`config.mk`:
```
export PLATFORM = ihp-sg13g2
export DESIGN_NAME = flash_prog_seq
export DESIGN_NICKNAME = d
export VERILOG_FILES = /design/src/rtl/flash_prog_seq.sv
export SDC_FILE = /design/constraint.sdc
export NUM_CORES = 1
export LEC_CHECK = 0
export BUFFER_PORTS_ARGS = -buffer_cell sg13g2_buf_4
export CORE_UTILIZATION = 50
export CTS_BUF_LIST = sg13g2_buf_16
export CTS_CLUSTER_DIAMETER = 200
export CTS_CLUSTER_SIZE = 5
export DETAILED_ROUTE_END_ITERATION = 8
export MAX_ROUTING_LAYER = Metal4
export PLACE_DENSITY = 0.76
export SLEW_MARGIN = 20
export SYNTH_ARGS = -nofsm -noshare
export SYNTH_HDL_FRONTEND = slang
export SYNTH_SLANG_ARGS = --single-unit
```
`constraint.sdc`:
```
create_clock -name m2 -period 1.3 [get_ports m2]
set_clock_uncertainty 0.1 [all_clocks]
set_input_delay 0.13 -clock m2 [delete_from_list [all_inputs] [get_ports m2]]
set_output_delay 0.13 -clock m2 [all_outputs]
set_load 0.01 [all_outputs]
```
`src/rtl/flash_prog_seq.sv`:
```
// Flash program/erase command sequencer: issues the JEDEC unlock write
// sequence, then polls DQ6 toggle status until it settles or times out.
module flash_prog_seq #(
    parameter logic [15:0] POLL_LIMIT = 16'hFFFF
) (
    input  logic        m2,
    input  logic        reset_pin,
    input  logic        req,
    input  logic [1:0]  cmd,
    input  logic [19:0] addr,
    input  logic [7:0]  wdata,
    output logic        busy,
    output logic        done,
    output logic        err,
    output logic [7:0]  flash_bs,
    output logic [11:0] flash_addr,
    output logic [7:0]  flash_dout,
    input  logic [7:0]  flash_din,
    output logic        flash_ce,
    output logic        flash_oe_n,
    output logic        flash_we_n
);

    typedef enum logic [2:0] {
        IDLE, W_SETUP, W_PULSE, W_HOLD, P_OE, P_SAMPLE, DONE
    } state_t;

    state_t      r_state, w_next;
    logic [1:0]  r_cmd;
    logic [19:0] r_addr;
    logic [7:0]  r_wdata;
    logic [2:0]  r_step;
    logic [15:0] r_poll;
    logic        r_prev6, r_have, r_rst_wr, r_err;

    logic        w_illegal, w_accept, w_last, w_complete, w_poll_max;
    logic [7:0]  w_wbs, w_wdat;
    logic [11:0] w_wadr;
    logic        w_unused_din;

    assign w_unused_din = ^{flash_din[7], flash_din[5:0]};
    assign w_illegal    = (cmd == 2'b11);
    // DONE also accepts so that a held req runs back-to-back with one DONE cycle
    assign w_accept     = req && !w_illegal && (r_state == IDLE || r_state == DONE);
    assign w_last       = (r_step == ((r_cmd == 2'b00) ? 3'd3 : 3'd5));
    assign w_complete   = r_have && (flash_din[6] == r_prev6);
    assign w_poll_max   = ({1'b0, r_poll} + 17'd1) >= {1'b0, POLL_LIMIT};

    always_comb begin
        w_next = r_state;
        case (r_state)
            IDLE:     if (w_accept) w_next = W_SETUP;
                      else if (req) w_next = DONE;
            W_SETUP:  w_next = W_PULSE;
            W_PULSE:  w_next = W_HOLD;
            W_HOLD:   if (r_rst_wr) w_next = DONE;
                      else if (w_last) w_next = P_OE;
                      else w_next = W_SETUP;
            P_OE:     w_next = P_SAMPLE;
            P_SAMPLE: if (w_complete) w_next = DONE;
                      else if (w_poll_max) w_next = W_SETUP;
                      else w_next = P_OE;
            DONE:     w_next = w_accept ? W_SETUP : IDLE;
            default:  w_next = IDLE;
        endcase
    end

    always_ff @(negedge m2 or negedge reset_pin) begin
        if (!reset_pin) begin
            r_state  <= IDLE;
            r_cmd    <= 2'b00;
            r_addr   <= 20'h0;
            r_wdata  <= 8'h00;
            r_step   <= 3'd0;
            r_poll   <= 16'h0;
            r_prev6  <= 1'b0;
            r_have   <= 1'b0;
            r_rst_wr <= 1'b0;
            r_err    <= 1'b0;
        end else begin
            r_state <= w_next;
            if (w_accept) begin
                r_cmd    <= cmd;
                r_addr   <= addr;
                r_wdata  <= wdata;
                r_err    <= 1'b0;
                r_step   <= 3'd0;
                r_poll   <= 16'h0;
                r_have   <= 1'b0;
                r_rst_wr <= 1'b0;
            end else if (r_state == IDLE && req) begin
                r_err <= 1'b1;
            end
            case (r_state)
                W_HOLD: begin
                    if (r_rst_wr) r_err <= 1'b1;
                    else if (!w_last) r_step <= r_step + 3'd1;
                end
                P_SAMPLE: begin
                    r_prev6 <= flash_din[6];
                    r_have  <= 1'b1;
                    r_poll  <= r_poll + 16'd1;
                    if (!w_complete && w_poll_max) r_rst_wr <= 1'b1;
                end
                default: ;
            endcase
        end
    end

    // Bus write table indexed by step; the timeout reset write overrides it
    always_comb begin
        w_wbs  = 8'h05;
        w_wadr = 12'h555;
        w_wdat = 8'h00;
        if (r_rst_wr) begin
            w_wdat = 8'hF0;
        end else begin
            case (r_step)
                3'd0: w_wdat = 8'hAA;
                3'd1: begin w_wbs = 8'h02; w_wadr = 12'hAAA; w_wdat = 8'h55; end
                3'd2: w_wdat = (r_cmd == 2'b00) ? 8'hA0 : 8'h80;
                3'd3: if (r_cmd == 2'b00) begin
                          w_wbs = r_addr[19:12]; w_wadr = r_addr[11:0]; w_wdat = r_wdata;
                      end else begin
                          w_wdat = 8'hAA;
                      end
                3'd4: begin w_wbs = 8'h02; w_wadr = 12'hAAA; w_wdat = 8'h55; end
                3'd5: if (r_cmd == 2'b01) begin
                          w_wbs = r_addr[19:12]; w_wadr = 12'h000; w_wdat = 8'h30;
                      end else begin
                          w_wdat = 8'h10;
                      end
                default: ;
            endcase
        end
    end

    always_comb begin
        busy       = (r_state != IDLE);
        done       = (r_state == DONE);
        err        = r_err;
        flash_ce   = 1'b0;
        flash_oe_n = 1'b1;
        flash_we_n = 1'b1;
        flash_bs   = 8'h00;
        flash_addr = 12'h000;
        flash_dout = 8'h00;
        case (r_state)
            W_SETUP, W_PULSE, W_HOLD: begin
                flash_ce   = 1'b1;
                flash_we_n = (r_state != W_PULSE);
                flash_bs   = w_wbs;
                flash_addr = w_wadr;
                flash_dout = w_wdat;
            end
            P_OE, P_SAMPLE: begin
                flash_ce   = 1'b1;
                flash_oe_n = 1'b0;
                flash_bs   = r_addr[19:12];
                flash_addr = r_addr[11:0];
            end
            default: ;
        endcase
    end

endmodule

```
==> results of run 1 <==
## sequential cells by signal (all words and copies together) (netlist names)
| name | cells |
|---|---|
| r_state | 3 |
| r_addr | 20 |
| r_have | 1 |
| r_wdata | 8 |
| r_rst_wr | 1 |
| err | 1 |
| r_poll | 16 |
| r_step | 3 |
| r_cmd | 2 |
| r_prev6 | 1 |
## stage by stage
step	hold WS, ps	utilization	cells
after floorplan	172	-	328
after global placement	186	0.695	479
after detailed placement	188	0.695	479
after CTS	197	0.807	557
after global routing	221	0.835	564
final	199	0.835	564
## layer usage
layer   vias up  part of all wire  track usage
Metal1     1678                 -            -
Metal2     1672              0.54        0.291
Metal3      248              0.38        0.142
Metal4        0             0.082      0.00357
Metal5        -                 0            -
## area by class of cell
class	count	area (um2)	area share
inverters	12	83.5	0.00936
clock inverters	56	305	0.0342
flip-flops and latches	56	2760	0.309
repair buffers	190	2680	0.300
clock buffers	9	408	0.0458
multi-input cells	241	2690	0.301
## report_power, final
group	internal (mW)	total, mW	switching, mW
clock	1.15	2.02	0.871
sequential	3.25	3.56	0.312
combinational	2.72	4.75	2.03
total	7.11	10.3	3.21
## what timing repair did
| action | 4_1_cts | 5_1_grt |
|---|---|---|
| setup endpoints to repair | 89 | 90 |
| resized for setup | 56 | 38 |
| hold endpoints to repair | 0 | 0 |
| setup buffers | 15 | 12 |
| pin swaps | 18 | 27 |
| gates cloned | 0 | 0 |
## cell families after synthesis
| logic type | count (synthesis) | synth area share |
|---|---|---|
| buffers and inverters | 31 | 0.0375 |
| XOR/XNOR | 2 | 0.00526 |
| flip-flops | 56 | 0.497 |
| multiplexers | 34 | 0.112 |
| AO/OA/AOI/OAI | 94 | 0.171 |
| AND/OR/NAND/NOR | 111 | 0.177 |
## cell usage in the layout, fill, tap and decap left out, types with 6 or more instances in the layout
cell type	instances
buf_16	17
mux2_1	34
a21oi_1	16
nor2b_2	6
nand2_1	19
buf_2	19
dfrbpq_2	8
nand2_2	8
nand4_1	7
and2_1	11
buf_4	58
inv_1	64
nand2b_1	7
a21o_1	24
buf_8	33
nand3_1	10
nor2_1	16
nor3_1	6
o21ai_1	46
dfrbpq_1	48
buf_1	72
## final timing paths
kind / slack, ps / endpoint / startpoint
max: -790 / flash_bs[1] / r_step[1]
max reg2reg: -170 / r_poll[10] / r_poll[1]
min reg2reg: 200 / r_poll[5] / r_poll[5]
min: 200 / r_poll[5] / r_poll[5]
min in group asynchronous: 750 / r_poll[13] / reset_pin
max in group asynchronous: 180 / r_cmd[0] / reset_pin
==> results.md, run 1 <==
- DIE WIDTH: 140 um
- Filler cell count: about 330
- Clock insertion delay at the later pin of the skew report: ~220 ps
- Setup TNS after final layout: -35,810 ps
- Violations in the final reports: setup timing
- Area of the mapped netlist: about 0.0055 mm2
- Critical path depth in cells: 7
- Post-synthesis to final-layout area growth: 61.5%
- DP Wirelength: 9.58 mm
- Initial drt markers: between 300 and 400
- Number of global-route vias before repair: ~3,300
- Ratio of cells with drive above 1 in the final layout: 0.296
- Total wirelength of the detailed-routed design: between 15 and 20 mm
- Placement Setup Slack: -512 ps
- Placed standard-cell area: around 0.0074 mm2
- Number of synthesized register bits: 56
- Total clock sinks: 56
- Leftover overflow at the end of global routing: 0
- Initial DRT Pass Iterations: 4
- Area of the die: between 0.015 and 0.02 mm2
- Synthesized instance count: 328
- Most frequent cell after synthesis: dfrbpq_1
- Num CTS Buffers: 9
- Cell at the root of the clock tree: buf_16
- Combined global-route utilization of all metal layers: 0.145
- Setup-violating endpoint count in the final report: 89
- Avg Vias per Cell: approximately 6.4
- Series of cell instances along the critical path: buf_8 > nor2b_2 > mux2_1 > nand4_1 > nand2_2 > a21o_1 > buf_4
- Main area contributors after synthesis: dfrbpq_1 50%, mux2_1 11%, o21ai_1 7.6%
- Sequential area share after synthesis: 0.497
- Cell at the slowest stage of the critical path: dfrbpq_2
- Number of tap cells added at floorplan: 0
- Critical setup path kind: flip-flop to output pin
- Number of port buffers: 67
- Clock input transition at the sequential cells of the worst setup and hold paths: about 40 ps
- CP max FO: 6
- Maximum vdd ir drop: about 11,000 uV
- Max-capacitance violation count: 0
- Wire length on Metal2: around 9.0 mm
- Tightest slew margin relative to the limit: 0.859
- Power density of the placed cells: 1160 mW/mm2
- Core area: 0.0107 mm2
- Leakage component of the power: around 220 nW
- Post-synth top cells: 56 x dfrbpq_1, 46 x o21ai_1, 34 x mux2_1
- Top Family by Delay on Critical Path: simple AND/OR/NAND/NOR gates
- Area share of the largest cell type after synthesis: 0.497
- Initial antenna violation count: 0
- Required @ worst endpoint: around 1100 ps
- Arrival time at the worst endpoint: between 1500 and 2000 ps
- Cts hold-fix bufs: 0
- DR WL/cell: roughly 30 um
- Number of vias in the routed layout: around 3,600
- Min-Delay Path Class: flip-flop to flip-flop
- Distinct cells, synth: 24
- Primary FF master, synth: dfrbpq_1
- Effective utilization at floorplan: 0.517
- Total buffers and inverters traversed by the critical path: 2
- Total power consumption of the routed design: a little over 10 mW
- Net count after synthesis: about 370
- Average cell area after synthesis: about 17 um2
- Metal4 WL: between 1 and 1.5 mm
- Worst setup margin: -786 ps
- WHS Path Cells: 1
- Synth Warn #: 1
- H-tree Lvls: 3
- Count of pins on the block boundary: 75
- Path depth of the worst reg2reg path: 6
- # nets final: roughly 610
- Total inserted antenna cells: 0
- Number of standard-cell rows in the floorplan: 27
- Height of the chip: ~140 um
- Worst Tran Pin Value: 354 ps
- WL Metal3: about 6.4 mm
- Number of nets with antenna violations after detailed routing: 0
- Kind of end point of the critical path: output pin
- Result of the run: finished with violations
- Pins over their fanout limit: 0
- Placer's final routability congestion estimate: around 0.67
- Largest buffer count on any clock path: 2
- Final instance area: ~0.0089 mm2
- Total count of hold-check failures in the final report: 0
- Total count of max-transition violations in the final report: 0
- TritonCTS clock tree: built
- Startpoint type of the worst setup path: flip-flop
- Maximum number of pins on one net before global-route repair: 9
- Global-route wire length before repair: between 20 and 25 mm
- DRC Markers: 0
- Critical path's largest stage delay: approximately 220 ps
- Library cell occupying the most area in the post-synthesis netlist: dfrbpq_1
- Unrepaired setup endpoints after global routing: true
Note: power is estimated with default switching activity, not from simulation.
==> run 2, diff against run 1 <==
--- a/config.mk
+++ b/config.mk
@@ -6,10 +6,11 @@
 export NUM_CORES = 1
 export LEC_CHECK = 0
 export BUFFER_PORTS_ARGS = -buffer_cell sg13g2_buf_4
+export CORE_MARGIN = 22
 export CORE_UTILIZATION = 50
 export CTS_BUF_LIST = sg13g2_buf_16
 export CTS_CLUSTER_DIAMETER = 200
-export CTS_CLUSTER_SIZE = 5
+export CTS_CLUSTER_SIZE = 8
 export DETAILED_ROUTE_END_ITERATION = 8
 export MAX_ROUTING_LAYER = Metal4
 export PLACE_DENSITY = 0.76
==> run 2 against run 1 <==
The flow still finishes with violations (setup timing). Sequential share of layout area down 1.4 points. Critical path depth is the same. First-iteration DRC count increased by 28%. Total power up 7.6%. Combinational power grew 16%. Largest power group unchanged.
==> results.md, run 2 (synthesis gave the netlist of run 1 again) <==
- Result of the run: finished with violations
- Violations in the final reports: setup timing
- Largest buffer count on any clock path: 2
- WHS Path Cells: 1
- Hold Worst Slack: ~210 ps
- Worst R2R Start: r_poll[7]
- Number of standard-cell rows in the floorplan: 27
- Worst min-delay path endpoint: r_poll[5]
- Path depth of the worst reg2reg path: 6
- Critical setup path kind: flip-flop to output pin
- Total clock sinks: 56
- Setup TNS after final layout: -39,440 ps
- Clock input transition at the sequential cells of the worst setup and hold paths: approximately 60 ps
- # nets final: slightly above 600
- Height of the chip: around 150 um
- Cell at the slowest stage of the critical path: dfrbpq_2
- Kind of end point of the critical path: output pin
- Number of port buffers: between 60 and 70
- Power density of the placed cells: ~1200 mW/mm2
- RR Endpoint: r_poll[13]
- DP Wirelength: between 10 and 15 mm
- Commonest cells after routing, fill and taps aside: 77 x buf_1, 65 x inv_1, 54 x buf_4
- Placement Setup Slack: -603 ps
- Pins over their fanout limit: 0
- Placer's final routability congestion estimate: approximately 0.65
- Setup-violating endpoint count in the final report: just under 90
- Initial drt markers: ~480
- Max reg flops: 20
- Required @ worst endpoint: approximately 1100 ps
- Initial DRT Pass Iterations: 5
- Tightest slew margin relative to the limit: 0.902
- Number of nets with antenna violations after detailed routing: 0
- Leakage component of the power: 205 nW
- Number of tap cells added at floorplan: 0
- Post-synthesis to final-layout area growth: 69.1%
- Worst Tran Pin Value: around 250 ps
- Arrival time at the worst endpoint: ~1900 ps
- Min-Delay Path Class: flip-flop to flip-flop
- Number of vias in the routed layout: between 3,000 and 4,000
- Cell repeated most along the worst path: buf_8
- Max-capacitance violation count: 0
- Unrepaired setup endpoints after global routing: true
- Total count of max-transition violations in the final report: 0
- Count of pins on the block boundary: 75
- Leftover overflow at the end of global routing: 0
- Startpoint of the lowest-slack hold path: r_poll[5]
- Combined global-route utilization of all metal layers: 0.143
- Avg Vias per Cell: roughly 6.8
- Number of global-route vias before repair: about 3,600
- CP max FO: 8
- Global-route wire length before repair: about 25 mm
- Effective utilization at floorplan: 0.517
- Total count of hold-check failures in the final report: 0
- Total power consumption of the routed design: between 10 and 15 mW
- Critical path's largest stage delay: 230 ps
- Series of cell instances along the critical path: mux2_1 > nor3_2 > o21ai_1 > nor2b_2 > buf_8 > a21o_1 > buf_8
- Num CTS Buffers: 9
- DIE WIDTH: approximately 150 um
- Largest registers in the final layout: r_addr x20, r_poll x16, r_wdata x8
- DR WL/cell: ~34 um
- H-tree Lvls: 3
- Maximum number of pins on one net before global-route repair: 9
- Total buffers and inverters traversed by the critical path: 2
- Total inserted antenna cells: 0
- Reg-to-reg setup timing slack: -270 ps
- Register with the highest flop count: r_addr
- Cell at the root of the clock tree: buf_16
- Total wirelength of the detailed-routed design: just under 20 mm
- Top Family by Delay on Critical Path: flip-flops
- Ratio of cells with drive above 1 in the final layout: 0.316
- DRC Markers: 0
- Core area: approximately 0.011 mm2
- TritonCTS clock tree: built
- Startpoint type of the worst setup path: flip-flop
- Area of the die: between 0.02 and 0.025 mm2
- Placed standard-cell area: between 0.007 and 0.008 mm2
- Initial antenna violation count: 0
- Filler cell count: around 290
- Final instance area: slightly above 0.009 mm2
- Worst setup margin: -844 ps
- Cts hold-fix bufs: 0
- Clock insertion delay at the later pin of the skew report: roughly 230 ps
- Commonest non-fill, non-tap cell in the layout: buf_1
- Maximum vdd ir drop: ~10000 uV
[run 2: cell types whose count changed in the layout (fill, tap and decap cells not counted), sizes merged]
cell / delta
buf: +16
[run 2: per-layer routing]
layer	wire [um]	share of wire	up-vias	track usage
Metal5	0	0	-	-
Metal1	-	-	1710	-
Metal3	7980	0.41	333	0.143
Metal4	2020	0.10	0	0.00169
Metal2	9590	0.49	1895	0.283
[run 2: worst max-delay path by stage]
stage	start	endpoint	slack (ps)	depth (start not counted)
after global placement	r_step[2]	flash_addr[6]	-490	6
after detailed placement	r_step[2]	flash_addr[6]	-600	6
final	r_cmd[0]	flash_addr[8]	-840	7
after CTS	r_cmd[0]	flash_addr[8]	-710	7
after global routing	r_cmd[0]	flash_addr[2]	-900	7
after floorplan	r_state[0]	flash_addr[11]	-490	6
[run 2: worst register-to-register path, stage delays in order (launching register included)]
cell	delay, ps
dfrbpq_1	260
nand4_1	270
nor4_2	220
buf_2	170
and2_1	180
nand4_1	170
o21ai_1	70
[run 2: through the flow]
step / std cells / utilization
after floorplan: 328 / -
after global routing: 580 / 0.874
after CTS: 580 / 0.836
after detailed placement: 487 / 0.700
after global placement: 487 / 0.700
final: 580 / 0.874
[run 2: cell type report]
cell class                      instances  area (um2)  share of cell area
Inverter                               12        78.0             0.00836
Sequential cell                        56        2760               0.296
Multi-Input combinational cell        241        2710               0.290
Clock buffer                            9         408              0.0437
Clock inverter                         56         305              0.0326
Timing Repair Buffer                  206        3080               0.329
[run 2: power breakdown]
group	switching (mW)	internal (mW)
Clock	0.920	1.15
Sequential	0.308	3.25
Combinational	2.33	3.15
Total	3.56	7.55
[run 2: timing repair]
action | 4_1_cts | 5_1_grt
setup endpoints to repair | 89 | 89
pin swaps | 41 | 21
setup buffers | 31 | 17
resized for setup | 68 | 57
